`src/rtl/imem_loader_pkg.sv`:
```
// imem_loader_pkg -- definitions shared by the instruction fetch unit and the
// instruction-memory loader.
//   IMEM_ADDR_W / IMEM_DATA_W : default word-address and word widths
//   IMEM_DEPTH                : number of instruction words
//   imem_state_e              : loader FSM state encoding
//   len_is_legal()            : word-count range check for a load request
package imem_loader_pkg;

   localparam int IMEM_ADDR_W = 8;
   localparam int IMEM_DATA_W = 32;
   localparam int IMEM_DEPTH  = 256;

   typedef enum logic [1:0] {
      ST_IDLE  = 2'd0,
      ST_LOAD  = 2'd1,
      ST_WRITE = 2'd2,
      ST_DONE  = 2'd3
   } imem_state_e;

   // A load must cover at least one word and must not exceed the memory depth.
   function automatic logic len_is_legal(input int unsigned len, input int unsigned depth);
      return (len >= 32'd1) && (len <= depth);
   endfunction

endpackage

```
`src/rtl/imem_word_packer.sv`:
```
// imem_word_packer -- assembles a big-endian instruction word from a byte stream.
//   clk, reset : system clock, synchronous active-high reset
//   clear      : drop any partial word and restart at the first byte
//   shift_en   : a byte is accepted this cycle
//   byte_in    : accepted byte
//   word       : assembled word (first byte ends up in the most significant byte)
//   last_byte  : the byte accepted this cycle completes the word
module imem_word_packer
   import imem_loader_pkg::*;
#(
   parameter int DATA_W = IMEM_DATA_W
) (
   input  logic              clk,
   input  logic              reset,
   input  logic              clear,
   input  logic              shift_en,
   input  logic [7:0]        byte_in,
   output logic [DATA_W-1:0] word,
   output logic              last_byte
);

   logic [DATA_W-1:0] word_q, word_d;
   logic [1:0]        cnt_q, cnt_d;

   // Shift each new byte in at the bottom so earlier bytes migrate toward the MSB.
   always_comb begin
      word_d = word_q;
      cnt_d  = cnt_q;
      if (clear) begin
         word_d = {DATA_W{1'b0}};
         cnt_d  = 2'd0;
      end else if (shift_en) begin
         word_d = {word_q[DATA_W-9:0], byte_in};
         cnt_d  = cnt_q + 2'd1;
      end else begin
         word_d = word_q;
         cnt_d  = cnt_q;
      end
   end

   // Packer state registers.
   always_ff @(posedge clk) begin
      if (reset) begin
         word_q <= {DATA_W{1'b0}};
         cnt_q  <= 2'd0;
      end else begin
         word_q <= word_d;
         cnt_q  <= cnt_d;
      end
   end

   assign word      = word_q;
   // The byte counter wraps to zero on its own once the word is full.
   assign last_byte = shift_en && (cnt_q == 2'd3);

endmodule

```
`src/rtl/imem_loader.sv`:
```
// imem_loader -- streams a program byte stream into instruction memory while
// holding the CPU fetch unit.
//   start/len_words : begin a load of len_words words (1..2**ADDR_W)
//   abort           : cancel an active load (reported on error)
//   byte_data/valid/ready : byte stream handshake, big-endian within a word
//   mem_we/addr/wdata     : one write strobe per assembled word
//   cpu_hold, busy  : asserted whenever the loader is not idle
//   done, error     : one-cycle completion / failure pulses
module imem_loader
   import imem_loader_pkg::*;
#(
   parameter int ADDR_W = IMEM_ADDR_W,
   parameter int DATA_W = IMEM_DATA_W
) (
   input  logic              clk,
   input  logic              reset,
   input  logic              start,
   input  logic [ADDR_W:0]   len_words,
   input  logic              abort,
   input  logic [7:0]        byte_data,
   input  logic              byte_valid,
   output logic              byte_ready,
   output logic              mem_we,
   output logic [ADDR_W-1:0] mem_addr,
   output logic [DATA_W-1:0] mem_wdata,
   output logic              cpu_hold,
   output logic              busy,
   output logic              done,
   output logic              error
);

   localparam int unsigned DEPTH = 32'd1 << ADDR_W;

   imem_state_e       state_q, state_d;
   logic [ADDR_W:0]   len_q, len_d;
   logic [ADDR_W-1:0] wcnt_q, wcnt_d;
   logic              error_q, error_d;

   logic              pk_clear_s;
   logic              pk_shift_s;
   logic              pk_last_s;
   logic [DATA_W-1:0] pk_word_s;
   logic              last_word_s;

   imem_word_packer #(
      .DATA_W (DATA_W)
   ) u_packer (
      .clk       (clk),
      .reset     (reset),
      .clear     (pk_clear_s),
      .shift_en  (pk_shift_s),
      .byte_in   (byte_data),
      .word      (pk_word_s),
      .last_byte (pk_last_s)
   );

   // Comparing against len-1 keeps the word counter inside ADDR_W bits, so a
   // full-depth load ends at the top address instead of wrapping.
   assign last_word_s = ({1'b0, wcnt_q} == (len_q - {{ADDR_W{1'b0}}, 1'b1}));

   // Next-state, counter and packer-control logic; abort takes priority over
   // any byte accepted in the same cycle.
   always_comb begin
      state_d    = state_q;
      len_d      = len_q;
      wcnt_d     = wcnt_q;
      error_d    = 1'b0;
      pk_clear_s = 1'b0;
      pk_shift_s = 1'b0;
      case (state_q)
         ST_IDLE: begin
            if (start) begin
               if (len_is_legal(32'(len_words), DEPTH)) begin
                  len_d      = len_words;
                  wcnt_d     = {ADDR_W{1'b0}};
                  pk_clear_s = 1'b1;
                  state_d    = ST_LOAD;
               end else begin
                  error_d = 1'b1;
               end
            end else begin
               state_d = ST_IDLE;
            end
         end
         ST_LOAD: begin
            if (abort) begin
               error_d    = 1'b1;
               pk_clear_s = 1'b1;
               state_d    = ST_IDLE;
            end else if (byte_valid) begin
               pk_shift_s = 1'b1;
               if (pk_last_s) begin
                  state_d = ST_WRITE;
               end else begin
                  state_d = ST_LOAD;
               end
            end else begin
               state_d = ST_LOAD;
            end
         end
         ST_WRITE: begin
            if (abort) begin
               error_d    = 1'b1;
               pk_clear_s = 1'b1;
               state_d    = ST_IDLE;
            end else if (last_word_s) begin
               state_d = ST_DONE;
            end else begin
               wcnt_d  = wcnt_q + {{(ADDR_W-1){1'b0}}, 1'b1};
               state_d = ST_LOAD;
            end
         end
         ST_DONE: begin
            state_d = ST_IDLE;
         end
         default: begin
            state_d = ST_IDLE;
         end
      endcase
   end

   // Loader state registers.
   always_ff @(posedge clk) begin
      if (reset) begin
         state_q <= ST_IDLE;
         len_q   <= {(ADDR_W+1){1'b0}};
         wcnt_q  <= {ADDR_W{1'b0}};
         error_q <= 1'b0;
      end else begin
         state_q <= state_d;
         len_q   <= len_d;
         wcnt_q  <= wcnt_d;
         error_q <= error_d;
      end
   end

   // Outputs decode the registered state; reset masks them in the reset cycle
   // itself, and abort cancels the write strobe of the cycle it arrives in.
   assign byte_ready = !reset && (state_q == ST_LOAD);
   assign mem_we     = !reset && !abort && (state_q == ST_WRITE);
   assign mem_addr   = reset ? {ADDR_W{1'b0}} : wcnt_q;
   assign mem_wdata  = reset ? {DATA_W{1'b0}} : pk_word_s;
   assign busy       = !reset && (state_q != ST_IDLE);
   assign cpu_hold   = busy;
   assign done       = !reset && (state_q == ST_DONE);
   assign error      = !reset && error_q;

endmodule

```
`config.mk`:
```
export PLATFORM = ihp-sg13g2
export DESIGN_NAME = imem_loader
export DESIGN_NICKNAME = d
export VERILOG_FILES = /design/src/rtl/imem_loader_pkg.sv /design/src/rtl/imem_word_packer.sv /design/src/rtl/imem_loader.sv
export SDC_FILE = /design/constraint.sdc
export NUM_CORES = 1
export LEC_CHECK = 0
export BUFFER_PORTS_ARGS = -buffer_cell sg13g2_buf_2
export CAP_MARGIN = 5
export CORE_MARGIN = 20
export CORE_UTILIZATION = 35
export DETAILED_ROUTE_END_ITERATION = 12
export GPL_ROUTABILITY_DRIVEN = 0
export PLACE_DENSITY = 0.62
export SETUP_SLACK_MARGIN = 0.3
export SYNTH_ARGS = -nofsm -noshare
export SYNTH_HDL_FRONTEND = slang
export SYNTH_SLANG_ARGS = --single-unit
```
`constraint.sdc`:
```
create_clock -name clk -period 3.7 [get_ports clk]
set_input_delay 1.11 -clock clk [delete_from_list [all_inputs] [get_ports clk]]
set_output_delay 1.11 -clock clk [all_outputs]
set_load 0.005 [all_outputs]
```
* Yosys cells after proc, flatten, opt, wreduce, memory -nomap -nowiden *
Index checks and enable logic that the tools add are counted.
Widths: inputs -> output; s select.

storage, ports and cells
  flip-flop bits (word level) = 54
  input port bits = 22
  output and inout port bits = 46
  word-level logic and storage cells = 63

cells by class
  add/subtract/negate cells = 3
  magnitude comparators = 2
  eq/ne operators = 10
  multiplexer cells = 25
  reductions and logical operators = 17

operator list
  kind                 number
  $mux 8               5
  $mux 32              1
  $pmux 8 s2           1
  $mux 2               7
  $eq 8x9->1           1
  $ge 9x1->1 const B   1
  $le 9x9->1 const B   1
  $sub 9x1->9 const B  1
  $add 8x1->8 const B  1
  $logic_and 1x1->1    8
  $mux 1               8
  $ne 2x2->1 const B   4
  $pmux 2 s4           1
  $eq 2x2->1 const B   3
  $reduce_and 5->1     1
  $pmux 1 s2           2
  $reduce_bool 2->1    2
  $reduce_or 2->1      2
  $ne 3x3->1 const B   1
  $reduce_and 3->1     1
  $add 2x1->2 const B  1
  $eq 2x1->1 const B   1
  $logic_not 1->1      2
  $logic_not 2->1      1

* Depth between registers and ports, before layout *
Gate-level depths: netlist (run 1).

  word-level depth = 8
  gate-level depth with buffers = 10
  depth with buffers taken out = 7

* Modules after synthesis *
A second synthesis (run 1) with hierarchy kept.

second synthesis, totals
  cells, all modules = 375
  area, all modules = 5,853.1 sq um

by module, submodules not included
  module            times used  cells each  area each (sq um)  seq. area each (sq um)
  imem_word_packer  1           149         2,990.1            1,665.6
  imem_loader       1           226         2,863.0            979.8

* Worst setup path after synthesis (run 1) *
No wires, ideal clock.

  path type = input to output
  start point = in reset
  end point = out mem_wdata[11]
  arrival = 1,632 ps
  data required time = 2,590 ps
  path slack = 958 ps
  stages on the path = 4
  path buffers = 3
  cells stage by stage = buf_1 buf_1 buf_1 nor2b_1

between the ends
  cells in the longest elaborated chain, start to end = 1

RTL lines
  item         RTL line            source
  from (decl)  imem_loader.sv:16   input logic reset,
  $mux 32      imem_loader.sv:142  assign mem_wdata = reset ? {DATA_W{1'b0}} : pk_word_s;
  to (decl)    imem_loader.sv:25   output logic [DATA_W-1:0] mem_wdata,

No other way between the ends.

* Worst setup path after layout (run 1) *
  start point = in reset
  end point = out mem_wdata[12]

Same word-level chain as after synthesis.

==> results of run 1 <==
==> cells in the final DEF (no fill, tap or decap), types with 8 or more instances in the layout <==
cell and instances:
a21oi_1 45, buf_1 23, buf_2 67, buf_4 9, dfrbpq_1 54, inv_1 15, nand2_1 92, nand2b_1 8
nand3_1 8, nor2_1 17, nor2b_1 43, o21ai_1 17, tiehi 54
==> cells by family (layout without fill, tap and decap cells) <==
group | count (synthesis) | count (layout) | synth area share
other | 1 | 54 | 0.001336
flip-flops | 54 | 54 | 0.4872
buffers and inverters | 34 | 115 | 0.04277
AO/OA/AOI/OAI | 70 | 70 | 0.1213
XOR/XNOR | 9 | 9 | 0.02406
AND/OR/NAND/NOR | 203 | 203 | 0.3201
multiplexers | 1 | 1 | 0.003341
==> flip-flops by register name (all words and copies together) (netlist names) <==
name	cells
error_q	1
u_packer.cnt_q	2
len_q	9
state_q	2
u_packer.word	32
wcnt_q	8
==> cell type report <==
cell class | count | area, um2 | area share
tie cells | 54 | 391.9 | 0.05959
repair buffers | 90 | 774.7 | 0.1178
flip-flops and latches | 54 | 2645 | 0.4022
clock buffers | 9 | 130.6 | 0.01986
inverters | 14 | 78.02 | 0.01186
multi-input cells | 283 | 2546 | 0.3870
clock inverters | 2 | 10.89 | 0.001655
==> metrics by stage <==
stage	util	total power (uW)	cell area, um2	setup slack (ns)	instances
3_5_place_dp	0.4280	878.3	6436	0.7143	495
6_report	0.4374	1086	6577	0.7240	506
3_3_place_gp	0.4280	877.3	6436	0.7359	495
5_1_grt	0.4374	1122	6577	0.6182	506
2_1_floorplan	-	856.0	5815	0.9577	425
4_1_cts	0.4374	1095	6577	0.7103	506
==> power by group <==
part	total (uW)	switching (uW)	internal (uW)
Sequential	799	4.92	794
Clock	219	127	91.5
Combinational	68.0	41.7	26.3
==> layer usage <==
metal   GRT usage  up-vias
Metal5          0        -
Metal4          0        0
Metal3    0.08679       32
Metal2     0.1361     1173
Metal1          -     1480
==> worst reg2reg max path, stage by stage (launching register included) <==
cell	delay, ns
dfrbpq_1	0.24
nor4_2	0.22
a22oi_1	0.11
a21o_1	0.12
or4_1	0.25
o21ai_1	0.35
or3_1	0.18
nand3_1	0.08
==> path summary, 6_finish.rpt <==
kind	from	endpoint	slack, ns	depth (start not counted)
setup / recovery	reset	mem_wdata[12]	0.72	6
hold / removal	u_packer.word[25]	u_packer.word[25]	0.30	2
setup reg to reg	len_q[2]	wcnt_q[5]	2.03	7
hold reg to reg	u_packer.word[25]	u_packer.word[25]	0.30	2
==> out/summary.md, run 1 <==
In the routed design, unresolved DRC markers number 0. The cell area after technology mapping was 5430 um2; the max-fanout violation count was 0. The number of warnings reported in the yosys synthesis log is 1. The number of antenna diodes in the final layout is 0.

The maximum number of pins on one net before global-route repair was 9; the buffer and inverter count on the worst path was 5. For the fill cell instance count of the final layout, the log shows 957. The tools report the total number of clock tree sinks as 54. Area growth from synthesis to layout: 21.12%.

No sink is reached through more buffers than the 2 on the longest clock path. Row generation in the floorplan step produced 32 rows. Initial standard-cell utilization of the core: 0.3611.

The commonest cells after synthesis are nand2_1 (92), dfrbpq_1 (54), a21oi_1 (45), nor2b_1 (43). The most frequently used flop master after synthesis was dfrbpq_1. For this run, the slowest stage of the critical path takes 0.19 ns. The die boundary height is 164.6 um.

VDD sags by at most 2.203 mV. After detailed routing, the average wire length per cell comes to 20.71 um. The worst setup path is launched from an input port.

Setup repair after global routing left no endpoint under its margin. In this run, the number of DRC markers left after iteration 0 of detailed routing was 123. The classification of the worst setup path was input port to output pin. The H-tree generated during clock tree synthesis spans 3 levels. Area of the die: 27080 um2.

For the tap cell count, the log shows 0. The slowest stage cell on the critical path is buf_1. The tools report the accumulated negative setup slack as 0 ns.

On the critical path the largest part of the delay comes from buffers and inverters. Once detail routing completed, the nets flagged for antenna violations numbered 0. The top fanout value on the critical path works out to 8. After synthesis the netlist holds a flip-flop and latch count of 54. Placed wire-length estimate: 8395 um. Among all cell types in the netlist, the one instantiated most often is nand2_1. Based on the critical path, the design can be clocked at up to 336.0 MHz. For the number of antenna violations at the first check in global routing, the log shows 0. The path type of the worst min-delay path is register to register.

The tools report the clock tree root driver cell as buf_4. The number of different library cells used by synthesis comes to 32. The global routing usage summed across all routing layers is 0.05434. The count of input and output buffers is 67, and the routed wire length is 10480 um. The tools report the clock network latency to the later pin of the worst-skew pair as 0.23 ns. For this design the ratio of total power to cell area is 165.1 nW/um2.

Data arrives at the worst endpoint at 1.87 ns. After clock tree synthesis, the clock-pin slew on the worst setup and hold paths is 0.05 ns. The clock period minus final worst setup slack came out at 2.976 ns. The run gives 0 as the count of final hold-check violations. The number of setup buffers added after CTS is 0. TritonCTS built the clock tree. For the I/O pin total, the log shows 68.

Wire length on Metal2: 5786 um. The sequential share of the synthesized area was 0.4872. Final hold analysis gives a worst-case slack of 0.3031 ns. Sorting the synthesized cells by area gives the leading types as dfrbpq_1 (49%), nand2_1 (12%), a21oi_1 (7.5%). The share of the synthesized area in the top cell type works out to 0.4872.

Mean instance size in the synthesized netlist: 14.60 um2. The final global-route overflow total was 0; the number of gates resized after cts was 0. The highest metal layer carrying signal wires in the routed design is Metal4. For the sum of Metal3 wire segment lengths after detailed routing, the log shows 4604 um.

The most frequent cell on the critical path was buf_1. The tools report the normalized max-slew margin as 0.8495. Data on the critical path is required at its endpoint by 2.59 ns. The fraction of the cycle the final worst path needs was 0.8043; the final max-slew violation count was 0. The region available for standard cell placement spans 15040 um2. At the end of the flow, the number of nets in the layout was 528. Summed over all nets, wire length on Metal4 after detailed routing comes to 89 um. The category of the worst setup path capture point was an output pin. Number of instances in the synthesized netlist: 372. Traced cell by cell, the critical path runs through buf_2 -> buf_1 -> buf_1 -> buf_1 -> nor2b_1 -> buf_2. Setup violations remaining at the end of the flow were counted as 0. dfrbpq_1 takes more of the synthesized area than any other cell.

In this run the horizontal extent of the chip is 164.6 um. The proportion of layout cells with a drive suffix above 1 is 0.1640. The logs give 0.5456 uW for the static leakage power and 2789 for the via count of the first global-routing pass.

The slew at the pin closest to its max-slew limit is 0.3774 ns. Across all layers, the routed design uses 2685 vias. The first detailed-routing pass ran for 4 iterations. In this run, post-CTS hold repair placed 0 buffers. The flow ran to the end, and the final reports show no timing, DRC or antenna violations.

The via density per instance was 5.306. The number of maximum-capacitance constraint violations was 0; the TritonCTS buffer count was 9. On the final layout, the worst clock skew is 0.004035 ns. The first global-routing pass estimated 16640 um of wire.
No activity file was read; power rests on OpenSTA's default activity.
==> inputs of run 2 (changes only) <==
ABC_AREA = 1   (was not set)
PLACE_DENSITY = 0.64   (was 0.62)
clock period = 2.6 ns   (was 3.7 ns; I/O delays follow)
==> out/summary.md, run 2 <==
Across the VDD grid, the largest voltage drop is 5.515 mV. The post-synthesis cell type count was 22; the core outline area was 14980 um2. The global routing usage summed across all routing layers was 0.05549; the static leakage power was 0.5402 uW.

Post-CTS timing repair inserted 0 buffers for setup. The number of antenna violations at the first check in global routing was 0. Summed over all nets, the switching power comes to 286.1 uW. The fraction of the cycle the final worst path needs came out at 0.8474. Counting every instance in the synthesized netlist gives 397.

The internal portion of the total power is 1335 uW. Most frequently used flop master after synthesis: dfrbpq_1. The kind of launch point of the worst setup path is an input port.

Number of placed instances with taps included: 524. The initial standard-cell utilization of the core is 0.3611. The tools report the category of the worst setup path capture point as an output pin.

Summing all flip-flop and latch instances after layout gives 2645 um2. The via density per instance was 5.120. The horizontal die dimension works out to 164.3 um. The tools report the top achievable clock speed as 453.9 MHz.

The run gives 0.4398 as the utilization after layout. Leaving out fill and tap cells, the most frequent cells in the layout are nand2_1 (119), buf_2 (67), dfrbpq_1 (54), tiehi (54), a21oi_1 (44). Setup-violating endpoint count in the final report: 0.

Clock tree synthesis selected as its root buffer the cell buf_4. Clock-pin slew was measured on the worst setup and hold paths at 0.05 ns. nand2_1 is the most common cell in the netlist. The floorplan step defined a die boundary enclosing 27000 um2.

The commonest cells after synthesis are nand2_1 (119), dfrbpq_1 (54), a21oi_1 (44), nor2b_1 (43), inv_1 (32). In the post-route analysis, the smallest setup slack over all paths is 0.3967 ns. In this run, post-CTS repair resized a total of 0 instances.

In the final layout, the multi-input gates occupy 2439 um2. After layout, the minimum clock period comes to 2.203 ns. The most frequent standard cell in the layout excluding fill and tap cells is nand2_1.

The tools report the arrival time reported for the critical path endpoint as 1.42 ns. Counting the buffers created by CTS gives 9. Tap cell count: 0. The logs give 0 for the max-fanout violation count and 0 for the final global-route overflow total. The proportion of layout cells with a drive suffix above 1 was 0.1607. Entering global routing, the biggest net connects 9 pins. The final non-filler cell total is 535. The tools report the number of diodes as 0. The flow ran to the end, and the final reports show no timing, DRC or antenna violations. The most critical setup path has its startpoint at reset. The number of hold buffers added after CTS was 0.

The average detailed-routed wire length per instance is 20.23 um, and the worst slack after detailed placement is 0.3784 ns. Via count of the first global-routing pass: 2840. The share of the synthesized area in the top cell type came out at 0.4891. Setup repair after global routing left no endpoint under its margin. For this block, the initial DRC count from the detailed router was 89.

The critical path is of the input port to output pin type. In the routed design, unresolved DRC markers number 0. Detailed routing placed a total of 131 um of wire on Metal4.

The average instance in the mapped netlist occupies 13.62 um2. For this design the top-level I/O count stands at 68. By area the synthesized netlist is led by dfrbpq_1 (49%), nand2_1 (16%), a21oi_1 (7.4%). Detailed placement finished with a half-perimeter wire length of 8733 um. The routed design has 10830 um of wire. Detailed routing placed a total of 4669 um of wire on Metal3. Count of input and output buffers: 67.

For the first-pass GRT wire length, the log shows 17190 um. TritonCTS built the clock tree. The startpoint identified for the worst register-to-register timing path is len_q[0]. The logs give 0 for the count of final hold-check violations and 4 for the number of detailed-routing iterations run before antenna repair.

The detail route stage leaves a number of antenna-violating nets equal to 0. Wire length on Metal2: 6002 um. Relative to the synthesized area, the layout overhead comes to 21.80%. The slew at the pin closest to its max-slew limit was 0.3356 ns. Fill cells in the final layout number 960. The final max-slew violation count came out at 0. The worst hold path belongs to the class register to register.

For the number of warnings reported in the yosys synthesis log, the log shows 1. Dividing total power by cell area gives a power density of 246.2 nW/um2. Number of synthesized register bits: 54.

The net count of the finished layout is 557. The die is 164.3 um tall. In this run the deepest clock path goes through 2 buffers. The sequential share of the synthesized area was 0.4891. For the final routed database, the setup TNS stands at 0 ns. For the register share of total power, the log shows 0.713. The cell count of the worst reg-to-reg path works out to 14. The endpoint of the worst-slack reg-to-reg timing path is wcnt_q[7]. The worst register-to-register path has a setup slack of 1.04 ns. Normalized max-slew margin: 0.8662. The tools report the worst setup path endpoint as mem_wdata[15].

The worst clock skew is 0.008337 ns. The register with the most flip-flops in the layout has 32 of them. The total number of clock tree sinks was 54; the switching portion of total power was 0.1764. The run gives 6588 um2 as the post-layout instance area. The number of standard-cell rows in the floorplan was 32; the top fanout value on the critical path was 8. The required time of the critical path was 1.82 ns. The total via count after detailed routing is 2739. For the clock network latency to the later pin of the worst-skew pair, the log shows 0.24 ns. The share of total power in the clock network was 0.192; the area after detailed placement was 6447 um2. The tools report the cell area after technology mapping as 5409 um2. The combinational share of power was 0.095; the number of maximum-capacitance constraint violations was 0. dfrbpq_1 takes more of the synthesized area than any other cell. The clock tree synthesis step divided the H-tree into 3 levels.
run 2: cell types whose count changed after synthesis, sizes merged, moves of 3 or more:
cell,delta
nand2,+32
a21o,-3
a22oi,-4
xor2,-4
o21ai,-7
nor4,-6
inv,+18
nand3b,-3
or3,-5
nand2b,-6
nor2,+9
or2,-5
nand3,+15
run 2: cell families after synthesis:
| group | Yosys count | synth area share |
|---|---|---|
| XOR/XNOR | 4 | 0.01073 |
| buffers and inverters | 51 | 0.05871 |
| AND/OR/NAND/NOR | 231 | 0.3442 |
| flip-flops | 54 | 0.4891 |
| other | 1 | 0.001342 |
| AO/OA/AOI/OAI | 56 | 0.09594 |
run 2: layout make-up:
type                       instances  area share
inverter                          32     0.02644
multi-input combinational        291      0.3701
timing repair buffer              93      0.1209
clock inverter                     2    0.001652
tie                               54     0.05949
clock buffer                       9     0.01983
sequential                        54      0.4015
run 2: power by group through the flow:
stage	sequential (uW)	clock, uW	combinational [uW]
floorplan	1170	0	109
global route	1160	351	177
detailed placement	1170	0	153
finish	1160	312	154
global placement	1170	0	150
CTS	1160	325	154
run 2: per-stage QoR:
| step | power (uW) | hold slack (ns) |
|---|---|---|
| final | 1622 | 0.3072 |
| after global routing | 1684 | 0.3367 |
| after CTS | 1634 | 0.3099 |
| after detailed placement | 1326 | 0.2934 |
| after global placement | 1323 | 0.2902 |
| after floorplan | 1279 | 0.2742 |
run 2: worst min path at each step:
stage | startpoint | end | slack (ns) | cells past startpoint
3_5_place_dp | u_packer.word[24] | u_packer.word[24] | 0.29 | 2
5_1_grt | u_packer.word[25] | u_packer.word[25] | 0.34 | 2
4_1_cts | u_packer.word[29] | u_packer.word[29] | 0.31 | 2
3_3_place_gp | u_packer.word[25] | u_packer.word[25] | 0.29 | 2
2_1_floorplan | u_packer.word[24] | u_packer.word[24] | 0.27 | 2
6_report | u_packer.word[29] | u_packer.word[29] | 0.31 | 2
run 2: critical path: stages:
cell and delay (ns):
buf_2 0.10, buf_1 0.19, buf_1 0.20, nor2b_1 0.08, buf_2 0.08
run 2: routing by layer:
layer	up-vias	track usage	part of all wire
Metal4	2	0	0.012
Metal2	1188	0.1390	0.55
Metal3	32	0.08860	0.43
Metal5	-	0	0.0019
Metal1	1517	-	-
==> inputs of run 3 (changes only) <==
PLACE_DENSITY = 0.62   (was 0.64)
clock period = 2.1 ns   (was 2.6 ns; I/O delays follow)
==> out/summary.md, run 3 (synthesis results as in run 2) <==
In this run the most used layer during global routing was Metal2. At the pin with the least slew margin, the transition time is 0.3659 ns. After detailed routing, the number of remaining DRC violations is 0. Including well taps, the total number of placed cells is 530. The logs give 0 for the number of nets with antenna violations after routing and 6.501 mV for the maximum VDD drop. TritonCTS built the clock tree. Derived from the worst setup path, the maximum achievable clock frequency is 576.2 MHz. The logs give 0 for the number of diodes and 2 for the buffer depth of the longest clock path. The arrival time reported for the critical path endpoint is 1.11 ns.

The tools report the clock tree root driver cell as buf_4. The final non-filler cell total is 542, and the via count of the first global-routing pass is 2920. The floorplan has 32 rows. The area growth from synthesis to layout works out to 23.75%.

Total via count after detailed routing: 2755. The routed wire length came out at 10730 um. Final layout net count: 564. Entering global routing, the biggest net connects 9 pins. The flow ran to the end, and the final reports show no timing, DRC or antenna violations. After detailed routing, the average wire length per cell comes to 19.80 um. By startpoint and endpoint, the worst setup path is classified as input port to output pin. For the number of antenna violations at the first check in global routing, the log shows 0.

The number of hold buffers added after CTS was 0. The logs give 4 for the number of detailed-routing iterations run before antenna repair and 81 for the starting DRC count in detailed routing. The area of the die is 27000 um2, and the count of final hold-check violations is 0. Data on the critical path is required at its endpoint by 1.47 ns. The horizontal die dimension was 164.3 um.

For the final max-slew violation count, the log shows 0. The tools report the TritonCTS buffer count as 9. The path class of the tightest hold or removal check is register to register.

The clock reaches the later pin of the worst-skew pair after 0.23 ns. The setup-violating endpoint count in the final report is 0. The first-pass GRT wire length came out at 17370 um.

The logs give 68 for the I/O pin total and 0 for the final global-route overflow total. Worst hold margin: 0.2999 ns. The logs give 0.05613 for the global routing usage summed across all routing layers and 0.4468 for the utilization after layout. Category of the worst setup path capture point: an output pin. During placement, the flow inserted port buffers numbering 67.

For the normalized max-slew margin, the log shows 0.8541. Global routing Metal4 resource utilization: 0. The worst setup path is launched from an input port. Counting instances, the worst hold path has a depth of 2. After filler insertion, the fill cell instance count of the layout stands at 990. For this design the ratio of total power to cell area is 301.2 nW/um2.

Timing analysis after detailed placement gives a worst setup slack of 0.2460 ns. The tools report the global routing Metal2 resource utilization as 0.1360. The placed wire-length estimate is 8591 um. The library cell used most frequently in the layout, excluding fill and tap cells, is nand2_1. The initial standard-cell utilization of the core was 0.3611; the core outline area was 14980 um2. The top fanout value on the critical path came out at 8. The library cells used most frequently in the layout, excluding fill and tap cells, are nand2_1 (119), buf_2 (74), dfrbpq_1 (54), tiehi (54), a21oi_1 (44). The accumulated negative setup slack was 0 ns; the max-fanout violation count was 0.

Max-cap violations in this run came to 0. Dividing the detail-routed via count by the number of cells gives 5.083. Setup repair after global routing left no endpoint under its margin.

Setup slack closes at 0.3646 ns. Worst clock skew: 0.006112 ns. Summed over all cells, the static leakage comes to 0.5296 uW.

The total number of clock tree sinks came out at 54. The cell count of the worst reg-to-reg path works out to 14. The H-tree was split into 3 levels. The flip-flop count of the largest register, all copies and words added is 32. The routed design could run at a clock period as short as 1.735 ns. The fraction of the cycle the final worst path needs was 0.8264.

The proportion of layout cells with a drive suffix above 1 is 0.1808. The clock-pin transition on the worst setup and hold timing paths came out at 0.05 ns. The flow inserted 0 tap cells. Measured along the y axis, the die boundary spans 164.3 um. The fraction of Metal3 tracks used by global routing came out at 0.09320.
run 3: changes by cell type in the layout (fill, tap and decap cells not counted), sizes merged:
cell,previous run,this run
buf,102,109
run 3: worst max-delay path: stages:
cell and delay (ns):
buf_2 0.10, buf_1 0.10, buf_4 0.10, nor2_1 0.08, buf_2 0.09
run 3: worst paths after layout:
path,from,end,slack (ns)
max reg2reg,len_q[1],wcnt_q[2],0.53
max,reset,mem_addr[5],0.36
min reg2reg,u_packer.word[30],u_packer.word[30],0.30
min,u_packer.word[30],u_packer.word[30],0.30
run 3: layer usage:
metal	wire length, um	up-vias
Metal1	-	1530
Metal4	153	0
Metal2	5701	1203
Metal5	0	-
Metal3	4876	22
run 3: through the flow:
step | power [uW] | cell area [um2]
floorplan | 1583 | 5793
global placement | 1644 | 6512
detailed placement | 1648 | 6512
CTS | 2032 | 6657
global route | 2099 | 6693
finish | 2016 | 6693
run 3: power by group:
group	internal (uW)	switching, uW
registers	1420	12.0
logic	80.9	119
clock network	161	223
run 3: timing repair:
action,CTS,global route
pin swaps,0,1
setup endpoints to repair,3,21
setup buffers,0,1
gates resized for setup,2,8
run 3: final cells by class:
type	count	area, um2	area share
Clock buffer	9	130.6	0.01952
Clock inverter	2	10.89	0.001626
Inverter	32	174.2	0.02602
Multi-Input combinational cell	291	2449	0.3660
Sequential cell	54	2645	0.3952
Tie cell	54	391.9	0.05855
Timing Repair Buffer	100	890.9	0.1331
